`src/rtl/pic_alu_pkg.sv`:
```
// Shared ALU opcode encoding used by the iCEPIC decoder, sequencer and ALU.
package pic_alu_pkg;
   typedef enum logic [3:0] {
      ALU_NOP       = 4'd0,
      ALU_ADD       = 4'd1,
      ALU_SUB       = 4'd2,
      ALU_AND       = 4'd3,
      ALU_IOR       = 4'd4,
      ALU_XOR       = 4'd5,
      ALU_MOV       = 4'd6,
      ALU_COM       = 4'd7,
      ALU_INC       = 4'd8,
      ALU_DEC       = 4'd9,
      ALU_INCFSZ    = 4'd10,
      ALU_DECFSZ    = 4'd11,
      ALU_BIT_BCF   = 4'd12,
      ALU_BIT_BSF   = 4'd13,
      ALU_BIT_BTFSS = 4'd14,
      ALU_BIT_BTFSC = 4'd15
   } alu_op_t;
endpackage

```
`src/rtl/pic_exec_seq.sv`:
```
// Q1..Q4 instruction-cycle sequencer: owns PC, IR and prefetch; a skip or branch costs one flush NOP cycle.
// Optional ICEPIC_EXEC_STALL_EN adds stall_in, which freezes the phase and masks all strobes.
module pic_exec_seq
   import pic_alu_pkg::*;
#(
   parameter int          PC_W         = 13,
   parameter int          RESET_VECTOR = 0,
   parameter logic [13:0] NOP_WORD     = 14'h0000
) (
   input  logic            clk_in,
   input  logic            rst_n_in,
`ifdef ICEPIC_EXEC_STALL_EN
   input  logic            stall_in,
`endif
   input  logic [13:0]     instr_in,
   input  logic            instr_valid_in,
   input  alu_op_t         dec_alu_op_in,
   input  logic            dec_dest_f_in,
   input  logic [6:0]      dec_file_addr_in,
   input  logic            dec_branch_in,
   input  logic [PC_W-1:0] dec_target_in,
   input  logic            alu_skip_in,
   input  logic            alu_status_update_in,
   output logic [1:0]      phase_out,
   output logic [13:0]     instr_reg_out,
   output alu_op_t         alu_op_out,
   output logic            file_rd_en_out,
   output logic [6:0]      file_addr_out,
   output logic            file_wr_en_out,
   output logic            w_wr_en_out,
   output logic            status_wr_en_out,
   output logic [PC_W-1:0] pc_out,
   output logic            flush_out
);

   typedef enum logic [1:0] {PH_Q1 = 2'd0, PH_Q2 = 2'd1, PH_Q3 = 2'd2, PH_Q4 = 2'd3} phase_t;

   localparam logic [PC_W-1:0] PC_RST = PC_W'(RESET_VECTOR);
   localparam logic [PC_W-1:0] PC_ONE = {{(PC_W-1){1'b0}}, 1'b1};

   phase_t          phase_q, phase_d;
   logic [PC_W-1:0] pc_q, pc_d;
   logic [13:0]     ir_q, ir_d;
   logic            flush_q, flush_d;
   logic            skip_q, skip_d;
   logic [6:0]      addr_q, addr_d;
   logic            adv;
   logic            active;
   logic            wb_ok;

`ifdef ICEPIC_EXEC_STALL_EN
   assign adv = ~stall_in;
`else
   assign adv = 1'b1;
`endif

   always_ff @(posedge clk_in or negedge rst_n_in) begin
      if (!rst_n_in) begin
         phase_q <= PH_Q1;
         pc_q    <= PC_RST;
         ir_q    <= NOP_WORD;
         flush_q <= 1'b1;
         skip_q  <= 1'b0;
         addr_q  <= 7'd0;
      end else begin
         phase_q <= phase_d;
         pc_q    <= pc_d;
         ir_q    <= ir_d;
         flush_q <= flush_d;
         skip_q  <= skip_d;
         addr_q  <= addr_d;
      end
   end

   always_comb begin
      phase_d = phase_q;
      pc_d    = pc_q;
      ir_d    = ir_q;
      flush_d = flush_q;
      skip_d  = skip_q;
      addr_d  = addr_q;
      if (adv) begin
         case (phase_q)
            PH_Q1: begin
               phase_d = PH_Q2;
               if (!flush_q) addr_d = dec_file_addr_in;
            end
            PH_Q2: phase_d = PH_Q3;
            PH_Q3: begin
               phase_d = PH_Q4;
               skip_d  = alu_skip_in & ~flush_q;
            end
            default: begin
               phase_d = PH_Q1;
               // Branch outranks skip; a flush cycle never starts another flush.
               if (!flush_q && dec_branch_in) begin
                  pc_d    = dec_target_in;
                  ir_d    = NOP_WORD;
                  flush_d = 1'b1;
               end else if (!flush_q && skip_q) begin
                  if (instr_valid_in) pc_d = pc_q + PC_ONE;
                  ir_d    = NOP_WORD;
                  flush_d = 1'b1;
               end else if (instr_valid_in) begin
                  pc_d    = pc_q + PC_ONE;
                  ir_d    = instr_in;
                  flush_d = 1'b0;
               end else begin
                  ir_d    = NOP_WORD;
                  flush_d = 1'b0;
               end
            end
         endcase
      end
   end

   always_comb begin
      active = adv & ~flush_q;
      wb_ok  = (dec_alu_op_in != ALU_NOP) && (dec_alu_op_in != ALU_BIT_BTFSS) &&
               (dec_alu_op_in != ALU_BIT_BTFSC);
      alu_op_out = ALU_NOP;
      if (!flush_q && (phase_q == PH_Q3 || phase_q == PH_Q4)) alu_op_out = dec_alu_op_in;
      file_rd_en_out   = active && (phase_q == PH_Q2);
      file_wr_en_out   = active && (phase_q == PH_Q4) && wb_ok && dec_dest_f_in;
      w_wr_en_out      = active && (phase_q == PH_Q4) && wb_ok && !dec_dest_f_in;
      status_wr_en_out = active && (phase_q == PH_Q4) && alu_status_update_in;
   end

   assign phase_out     = phase_q;
   assign instr_reg_out = ir_q;
   assign file_addr_out = addr_q;
   assign pc_out        = pc_q;
   assign flush_out     = flush_q;

endmodule
```
`config.mk`:
```
export PLATFORM = ihp-sg13g2
export DESIGN_NAME = pic_exec_seq
export DESIGN_NICKNAME = d
export VERILOG_FILES = /design/src/rtl/pic_alu_pkg.sv /design/src/rtl/pic_exec_seq.sv
export SDC_FILE = /design/constraint.sdc
export NUM_CORES = 1
export LEC_CHECK = 0
export ABC_AREA = 1
export BUFFER_PORTS_ARGS = -buffer_cell sg13g2_buf_4
export CAP_MARGIN = 20
export CORE_UTILIZATION = 44
export CTS_CLUSTER_DIAMETER = 50
export DETAILED_ROUTE_END_ITERATION = 7
export PLACE_DENSITY = 0.86
export SLEW_MARGIN = 40
export SYNTH_ARGS = -nofsm -noshare
export SYNTH_HDL_FRONTEND = slang
export SYNTH_SLANG_ARGS = --single-unit
```
`constraint.sdc`:
```
create_clock -name clk_in -period 1.2 [get_ports clk_in]
set_clock_uncertainty 0.1 [all_clocks]
set_input_delay 0.06 -clock clk_in [delete_from_list [all_inputs] [get_ports clk_in]]
set_output_delay 0.06 -clock clk_in [all_outputs]
set_load 0.01 [all_outputs]
```
==> results.cfg, run 1 <==
[critical_path]
reg2reg_from = pc_out[2]
arrival_ns = 1.33
crit_path_cell_trace = nand3_1, nor3_2, nand4_1, nor3_2, buf_2, nand2_1, nand2b_1, a21oi_1, o21ai_1
start_kind = flop
rr_endpoint = pc_out[11]
cp_num_cells = 9
worstPathRequired_ns = 1.19
cpMostUsedCell = nor3_2
cp_max_fo = 3
crit_path_end_kind = flop
cp_top_family = simple AND/OR/NAND/NOR gates
max_stage_delay_ns = 0.19
worst-path-buf-inv = 1
r2r_slack_ns = -0.14
path_class = reg -> reg
r2r_cells = 9
critPathSlowestCell = dfrbpq_2

[power_and_ir_drop]
max-vdd-ir-drop_uv = 4400
p_leak_uw = 0.156
pwr_density_cell_nw_per_um2 = 646

[cells_and_area]
antenna_cells = 0
nFillCells = 262
multi_input_area_um2 = 1240
layout-drive-gt1-share_pct = 31.8
final_util_pct = 79.3
postLayoutCellArea_um2 = 5700
regArea_um2 = 1870
area_growth_pct = 70.9
num-nets-final = 424

[drt]
drt-total-wl_um = 10100
via_per_inst = 5.56
drtIter0Drc = 96
drcViolationCount = 0
wl_per_cell_um = 26.2
maxUsedRoutingLayer = Metal4
wl_metal3_um = 3620
postRouteAntennaNets = 0
wl_metal4_um = 418
wl_metal2_um = 6010
drt_pass1_iterations = 4
vias = 2134

[clock_network]
numCtsBuffers = 9
cts-root-buf = buf_4
path_clk_slew_ns = 0.04
clock_latency_ns = 0.23
cts_buffer_depth = 2
htree_levels = 3
cts_tree = done
clock_sinks = 38

[placement]
place_hpwl_um = 6810
port_buffers = 89
gp_congestion = 0.555
placed_cell_area_um2 = 4820

[yosys]
synth-main-ff-cell = dfrbpq_1
synth_warnings = 1
syn_nets = 254
synth.top_cell.area_share_pct = 55.9
synth-seq-cells = 38
synth_area_per_cell_um2 = 15.9
syn-instance-count = 209
synth_top_area_cell = dfrbpq_1
seq_area_frac_synth_pct = 55.9
yosys-top-cells-area = dfrbpq_1 (56%), o21ai_1 (8.4%), nand2_1 (5.7%)
yosys.cell_count.top_type = dfrbpq_1
synth_cell_type_count = 23
syn_area_um2 = 3330
synth_commonest_cells = dfrbpq_1 (38), inv_1 (34), o21ai_1 (31)

[sta]
layout_min_cycle_time_ns = 1.34
hold_viol = 0
slew_viol_final = 0
maxSlewHeadroom_pct = 86.3
finalSetupViolations = 5
drv_fanout = 0
setup_ws_ns = -0.142
fmax_mhz = 745
tns_ns = -0.499
holdWs_ns = 0.0607
worstMarginPinSlew_ns = 0.343
post-route-period-util_pct = 112
rsz0062_at_grt = true

[floorplanning]
core_um2 = 7190
rows = 22
ioPinCount = 90
die_w_um = 122
initial_core_util_pct = 46.4
n_tap_cell = 0
die_y_um = 122
die_area_um2 = 14900

[run_status]
status = complete, but fails checks
violations = setup timing

[global_route]
track_usage_pct = 9.06
grt_pass1_vias = 2064
grt_max_degree = 9
grt.overflow.total = 0
grt_pass1_wl_um = 14400
antenna_found_initial = 0

[worst_hold_path]
hp-class = in -> async

[run]
maxCapViolCount = 0
## registers in the layout, summed over array words and instances (netlist names)
register / cells
skip_q: 1
pc_out: 13
file_addr_out: 7
flush_out: 1
phase_out: 2
instr_reg_out: 14
## cells in the final DEF (no fill, tap or decap), drive strengths merged
cell and n:
dlygate4sd3 35, nand4 2, nor4 3, nand2b 2, inv 37, buf 146, nand3 20, nand2 27
xor2 1, nor3 6, nor2 8, a22oi 3, nor2b 2, xnor2 1, a21oi 13, o21ai 31
and2 2, dfrbpq 38, mux2 7
## what timing repair did
action                                  in CTS  in global routing
setup buffers                                4                  6
hold buffers                                34                  1
pin swaps                                    2                  2
gates cloned                                 0                  0
gates resized for setup                      3                 10
endpoints found under the setup margin      12                 23
endpoints found under the hold margin       34                  1
## area by class of cell
cell class	count	share of cell area [%]
inverters	35	3.47
repair buffers	167	38.9
multi-input cells	128	21.7
clock buffers	14	2.93
clock inverters	2	0.191
flip-flops and latches	38	32.8
## stage by stage
step | setup slack [ns] | cells | total power, uW
floorplan | -0.107 | 209 | 2420
detailed placement | -0.0611 | 323 | 2950
finish | -0.142 | 384 | 3680
CTS | -0.0582 | 377 | 3650
global placement | -0.00567 | 323 | 2920
global route | -0.232 | 384 | 3840
## worst register-to-register path: cells and delay by family, from the launching register on
kind / cells / stage delay [ns]
flip-flops: 1 / 0.19
buffers and inverters: 1 / 0.12
AO/OA/AOI/OAI: 2 / 0.20
AND/OR/NAND/NOR: 6 / 0.60
## cells by family (layout without fill, tap and decap cells)
family          count (synthesis)  in the layout  share of synthesized area [%]
simple gates                   72             72                           18.5
compound gates                 47             47                           13.0
buf+inv                        43            218                           8.00
flops                          38             38                           55.9
mux                             7              7                           3.81
xor+xnor                        2              2                          0.871
## power breakdown
part	total, uW	internal, uW	switching [uW]
Sequential	2140	2020	118
Clock	629	326	302
Combinational	912	520	393
## worst max path at each step
stage          startpoint         end
6_report        pc_out[2]  pc_out[11]
4_1_cts         pc_out[2]  pc_out[11]
2_1_floorplan   pc_out[1]  pc_out[12]
5_1_grt         pc_out[2]  pc_out[11]
3_5_place_dp    pc_out[2]   pc_out[9]
3_3_place_gp    pc_out[2]   pc_out[9]
## layer usage
layer / vias up / track usage [%]
Metal5: - / 0
Metal4: 0 / 0.256
Metal3: 81 / 11.3
Metal2: 987 / 26.5
Metal1: 1066 / -
Note: power is estimated with default switching activity, not from simulation.
==> inputs of run 2 (changes only) <==
Settings changed: ABC_AREA 1 to not set, PLACE_DENSITY 0.86 to 0.85, SETUP_SLACK_MARGIN set to 0.15, SKIP_CTS_REPAIR_TIMING set to 1.
==> run 2 against run 1 <==
  * The run still ends with setup timing unresolved
  * Synthesized area is 5.3% higher
  * Sequential share of layout area is 1.3 points lower
  * Cell area is 4.3% higher
==> results.cfg, run 2 <==
[yosys]
synth-main-ff-cell = dfrbpq_1
seq_area_frac_synth_pct = 53.0
yosys-top-cells-area = dfrbpq_1 (53%), o21ai_1 (7.5%), nand2_1 (5.2%)
syn-instance-count = 212
synth.top_cell.area_share_pct = 53.0
synth_warnings = 1
syn_nets = 257
synth_area_per_cell_um2 = 16.6
synth_top_area_cell = dfrbpq_1
synth_cell_type_count = 31
synth_commonest_cells = dfrbpq_1 (38), o21ai_1 (29), nand2_1 (25)
syn_area_um2 = 3510
yosys.cell_count.top_type = dfrbpq_1
synth-seq-cells = 38

[cells_and_area]
num-nets-final = 432
largest_reg_flops = 14
layout-drive-gt1-share_pct = 34.5
area_growth_pct = 69.3
antenna_cells = 0
final_common_cell = buf_4
postLayoutCellArea_um2 = 5940
final_cell_mix = buf_4 (103), buf_1 (42), dfrbpq_1 (31), dlygate4sd3_1 (31), o21ai_1 (29)

[run_status]
violations = setup timing
status = complete, but fails checks

[power_and_ir_drop]
max-vdd-ir-drop_uv = 8720
pwr_density_cell_nw_per_um2 = 616
p_leak_uw = 0.179

[global_route]
grt_pass1_vias = 1999
grt_pass1_wl_um = 13300
antenna_found_initial = 0
track_usage_pct = 7.69
grt.overflow.total = 0
grt_max_degree = 9

[run]
maxCapViolCount = 0

[sta]
fmax_mhz = 825
setup_ws_ns = -0.0116
layout_min_cycle_time_ns = 1.21
finalSetupViolations = 1
rsz0062_at_grt = true
post-route-period-util_pct = 101
maxSlewHeadroom_pct = 88.7
worstMarginPinSlew_ns = 0.283
hold_viol = 0
slew_viol_final = 0
tns_ns = -0.0116
drv_fanout = 0

[placement]
gp_congestion = 0.517
port_buffers = 89
placed_cell_area_um2 = 4920
place_ws_ns = 0.0700
place_hpwl_um = 7050

[critical_path]
crit_path_cell_trace = and4_2, and2_2, nand3_1, a221oi_1
reg2reg_from = pc_out[3]
critPathSlowestCell = and4_2
arrival_ns = 1.18
path_class = reg -> reg
worstPathRequired_ns = 1.17
crit_path_end_kind = flop
start_kind = flop
max_stage_delay_ns = 0.26
cp_max_fo = 6
crit_start = pc_out[3]

[drt]
wl_metal3_um = 4070
drt_pass1_iterations = 4
via_per_inst = 5.97
wl_metal4_um = 802
postRouteAntennaNets = 0
vias = 2334
wl_metal2_um = 6130
drtIter0Drc = 268
drt-total-wl_um = 11000
wl_per_cell_um = 28.2
drcViolationCount = 0

[floorplanning]
rows = 23
ioPinCount = 90
die_area_um2 = 15500
die_y_um = 124
initial_core_util_pct = 45.5
die_w_um = 124
core_um2 = 7720
n_tap_cell = 0

[clock_network]
htree_levels = 3
path_clk_slew_ns = 0.04
cts_buffer_depth = 2
clock_latency_ns = 0.23
clock_sinks = 38
cts_tree = done
numCtsBuffers = 9
cts-root-buf = buf_4

[worst_hold_path]
hold_start = dec_target_in[4]
hp-class = in -> reg
-- run 2: cell types whose count changed in the layout (fill, tap and decap cells not counted), sizes merged, moves of 5 or more --
cell / change
and2: +9
nand4: +6
a21oi: -7
inv: -12
buf: +11
nand3: -5
-- run 2: cells by family (layout without fill, tap and decap cells) --
group	count (synthesis)	in the layout	share of synthesized area, %
AO/OA/AOI/OAI	44	44	12.3
XOR/XNOR	1	1	0.413
AND/OR/NAND/NOR	88	88	23.1
flip-flops	38	38	53.0
multiplexers	7	7	3.62
buffers and inverters	34	213	7.60
-- run 2: routing by layer --
metal	track usage, %	up-vias	share of wire, %
Metal2	20.9	1081	56
Metal3	11.0	133	37
Metal5	0	-	0.15
Metal4	0.0915	4	7.3
Metal1	-	1116	-
-- run 2: final cells by class --
cell class                 instances  area (um2)
fill                             292        1780
multi-input combinational        140        1410
sequential                        38        1870
clock buffer                      13         160
inverter                          23         127
clock inverter                     2        10.9
timing repair buffer             175        2360
-- run 2: worst max-delay path, delay by kind of cell, from the launching register on --
family | cells | cell delay [ns]
DFF | 1 | 0.20
and+or+nand+nor | 3 | 0.54
AOI/OAI and AO/OA | 1 | 0.20
-- run 2: worst paths after layout --
| path | endpoint | slack (ns) | cells past startpoint |
|---|---|---|---|
| setup / recovery | pc_out[8] | -0.01 | 4 |
| hold / removal | pc_out[4] | 0.009 | 3 |
| setup reg to reg | pc_out[8] | -0.01 | 4 |
| hold reg to reg | instr_reg_out[6] | 0.19 | 2 |
| max in group asynchronous | instr_reg_out[12] | 0.25 | 4 |
| min in group asynchronous | phase_out[0] | 0.31 | 2 |
-- run 2: stage by stage --
stage / utilization, % / power (uW) / instances / hold WS [ns]
global placement: 63.7 / 2800 / 322 / 0.134
global route: 77.0 / 3800 / 391 / -0.0109
CTS: 65.9 / 3430 / 337 / -0.101
finish: 77.0 / 3660 / 391 / 0.00913
floorplan: - / 2390 / 212 / 0.0570
detailed placement: 63.7 / 2820 / 322 / 0.135
-- run 2: power by group --
part | total (uW) | internal [uW] | switching [uW]
registers | 2060 | 1950 | 103
clock network | 643 | 318 | 325
logic | 963 | 527 | 436
==> inputs of run 3 (changes only) <==
Settings changed: CORE_ASPECT_RATIO set to 2, CORE_UTILIZATION 44 to 45, CTS_BUF_LIST set to sg13g2_buf_8, PLACE_DENSITY 0.85 to 0.87.
==> run 3 against run 2 <==
  * The run now ends clean
  * Core utilization grew 0.36 points
  * Total power grew 4.6%
  * Critical path depth grew 1
  * Clock power grew 43%
  * Setup slack gained 0.091 ns
  * Global-route usage grew 0.16 points
  * Combinational power shrank 12%
  * Hold slack gained 0.0051 ns
  * Sequential cell count is the same
  * Non-clock buffer count shrank 11
  * Wire length shrank 15%
  * Largest power group unchanged
==> results.cfg, run 3 (synthesis gave the netlist of run 2 again) <==
[sta]
rsz0062_at_grt = true
hold_viol = 0
slew_viol_final = 0
finalSetupViolations = 0
layout_min_cycle_time_ns = 1.12
fmax_mhz = 893
worstMarginPinSlew_ns = 0.323
drv_fanout = 0
post-route-period-util_pct = 93.4
maxSlewHeadroom_pct = 87.1
tns_ns = 0

[floorplanning]
die_w_um = 97.5
die_y_um = 160
rows = 32
die_area_um2 = 15600
core_um2 = 7490
n_tap_cell = 0
initial_core_util_pct = 46.9
ioPinCount = 90

[global_route]
grt.overflow.total = 0
track_usage_pct = 7.85
grt_pass1_wl_um = 12800
grt_pass1_vias = 1857
grt_max_degree = 9
antenna_found_initial = 0

[drt]
postRouteAntennaNets = 0
vias = 2084
drt-total-wl_um = 9380
via_per_inst = 5.47
drcViolationCount = 0
drt_pass1_iterations = 4
drtIter0Drc = 201
wl_per_cell_um = 24.6

[critical_path]
start_kind = flop
r2r_slack_ns = 0.08
arrival_ns = 1.07
crit_path_end_kind = flop
reg2reg_from = pc_out[3]
crit_start = pc_out[3]
cp_max_fo = 6
path_class = reg -> reg
worst-path-buf-inv = 1
worstPathRequired_ns = 1.15
crit_path_cell_trace = and4_2, nand3_1, buf_1, o21ai_1, a22oi_1
cp_top_family = simple AND/OR/NAND/NOR gates
critPathSlowestCell = and4_2
max_stage_delay_ns = 0.22

[cells_and_area]
stdcell_count = 381
regArea_um2 = 1880
largest_reg_flops = 14
layout-drive-gt1-share_pct = 35.4
final_cell_mix = buf_4 (91), buf_1 (39), inv_1 (30), dfrbpq_1 (30), o21ai_1 (29)
area_growth_pct = 65.0
final_util_pct = 77.3
final_common_cell = buf_4
num-nets-final = 421
multi_input_area_um2 = 1430
nFillCells = 294
antenna_cells = 0

[clock_network]
clock_latency_ns = 0.17
cts_buffer_depth = 2
cts-root-buf = buf_8
htree_levels = 3
cts_tree = done
clock_sinks = 38
numCtsBuffers = 9
path_clk_slew_ns = 0.03

[run_status]
status = complete, no violations

[placement]
port_buffers = 89
dp_cells = 320
place_hpwl_um = 7040
gp_congestion = 0.494

[power_and_ir_drop]
max-vdd-ir-drop_uv = 6720
p_sw_share_pct = 21.8
power_frac_comb_pct = 22.1
p_leak_uw = 0.168
clkPwrFrac_pct = 24.0
netSwitchingPower_uw = 834
p_int_uw = 3000
pwr-share-seq_pct = 53.9
pwr_density_cell_nw_per_um2 = 662

[worst_hold_path]
hp-class = in -> reg
hold_start = dec_target_in[7]

[run]
maxCapViolCount = 0
[run 3: changes by cell type in the layout (fill, tap and decap cells not counted), sizes merged]
cell | before | now
buf | 157 | 150
inv | 25 | 30
dlygate4sd3 | 31 | 23
[run 3: final timing paths]
check	end	cells after the start
worst max-delay path	pc_out[5]	5
worst min-delay path	pc_out[7]	3
worst max register to register	pc_out[5]	5
worst min register to register	instr_reg_out[9]	2
max in group asynchronous	instr_reg_out[1]	3
min in group asynchronous	pc_out[11]	2
[run 3: area by class of cell]
cell class              instances  share of cell area (%)
clock buffers                   9                    3.67
clock inverters                 7                   0.658
inverters                      23                    2.16
multi-input cells             140                    24.7
flip-flops and latches         38                    32.4
repair buffers                164                    36.4
[run 3: metal layers]
metal	global-route usage (%)	up-vias	wire [um]
Metal5	0	-	0
Metal4	0	0	454
Metal3	8.97	84	3050
Metal1	-	1094	-
Metal2	24.2	906	5880
[run 3: power by group through the flow]
stage,Clock (uW),Combinational (uW),Sequential [uW]
after global routing,984,922,2090
after global placement,0,740,2050
after floorplan,0,296,2100
final,921,847,2060
after detailed placement,0,753,2070
after CTS,930,759,2050
[run 3: worst min-delay path, cell delays in order]
cell and delay (ns):
buf_4 0.06, a22oi_1 0.05, nand3_1 0.05
[run 3: stage by stage]
stage	power, uW	area, um2	setup WS [ns]	hold WS [ns]
floorplan	2390	3520	0.144	0.0570
global placement	2790	4900	0.0936	0.133
detailed placement	2820	4900	0.0633	0.136
CTS	3740	5150	0.0601	-0.0455
global route	3990	5790	0.00110	0.0117
finish	3830	5790	0.0798	0.0142
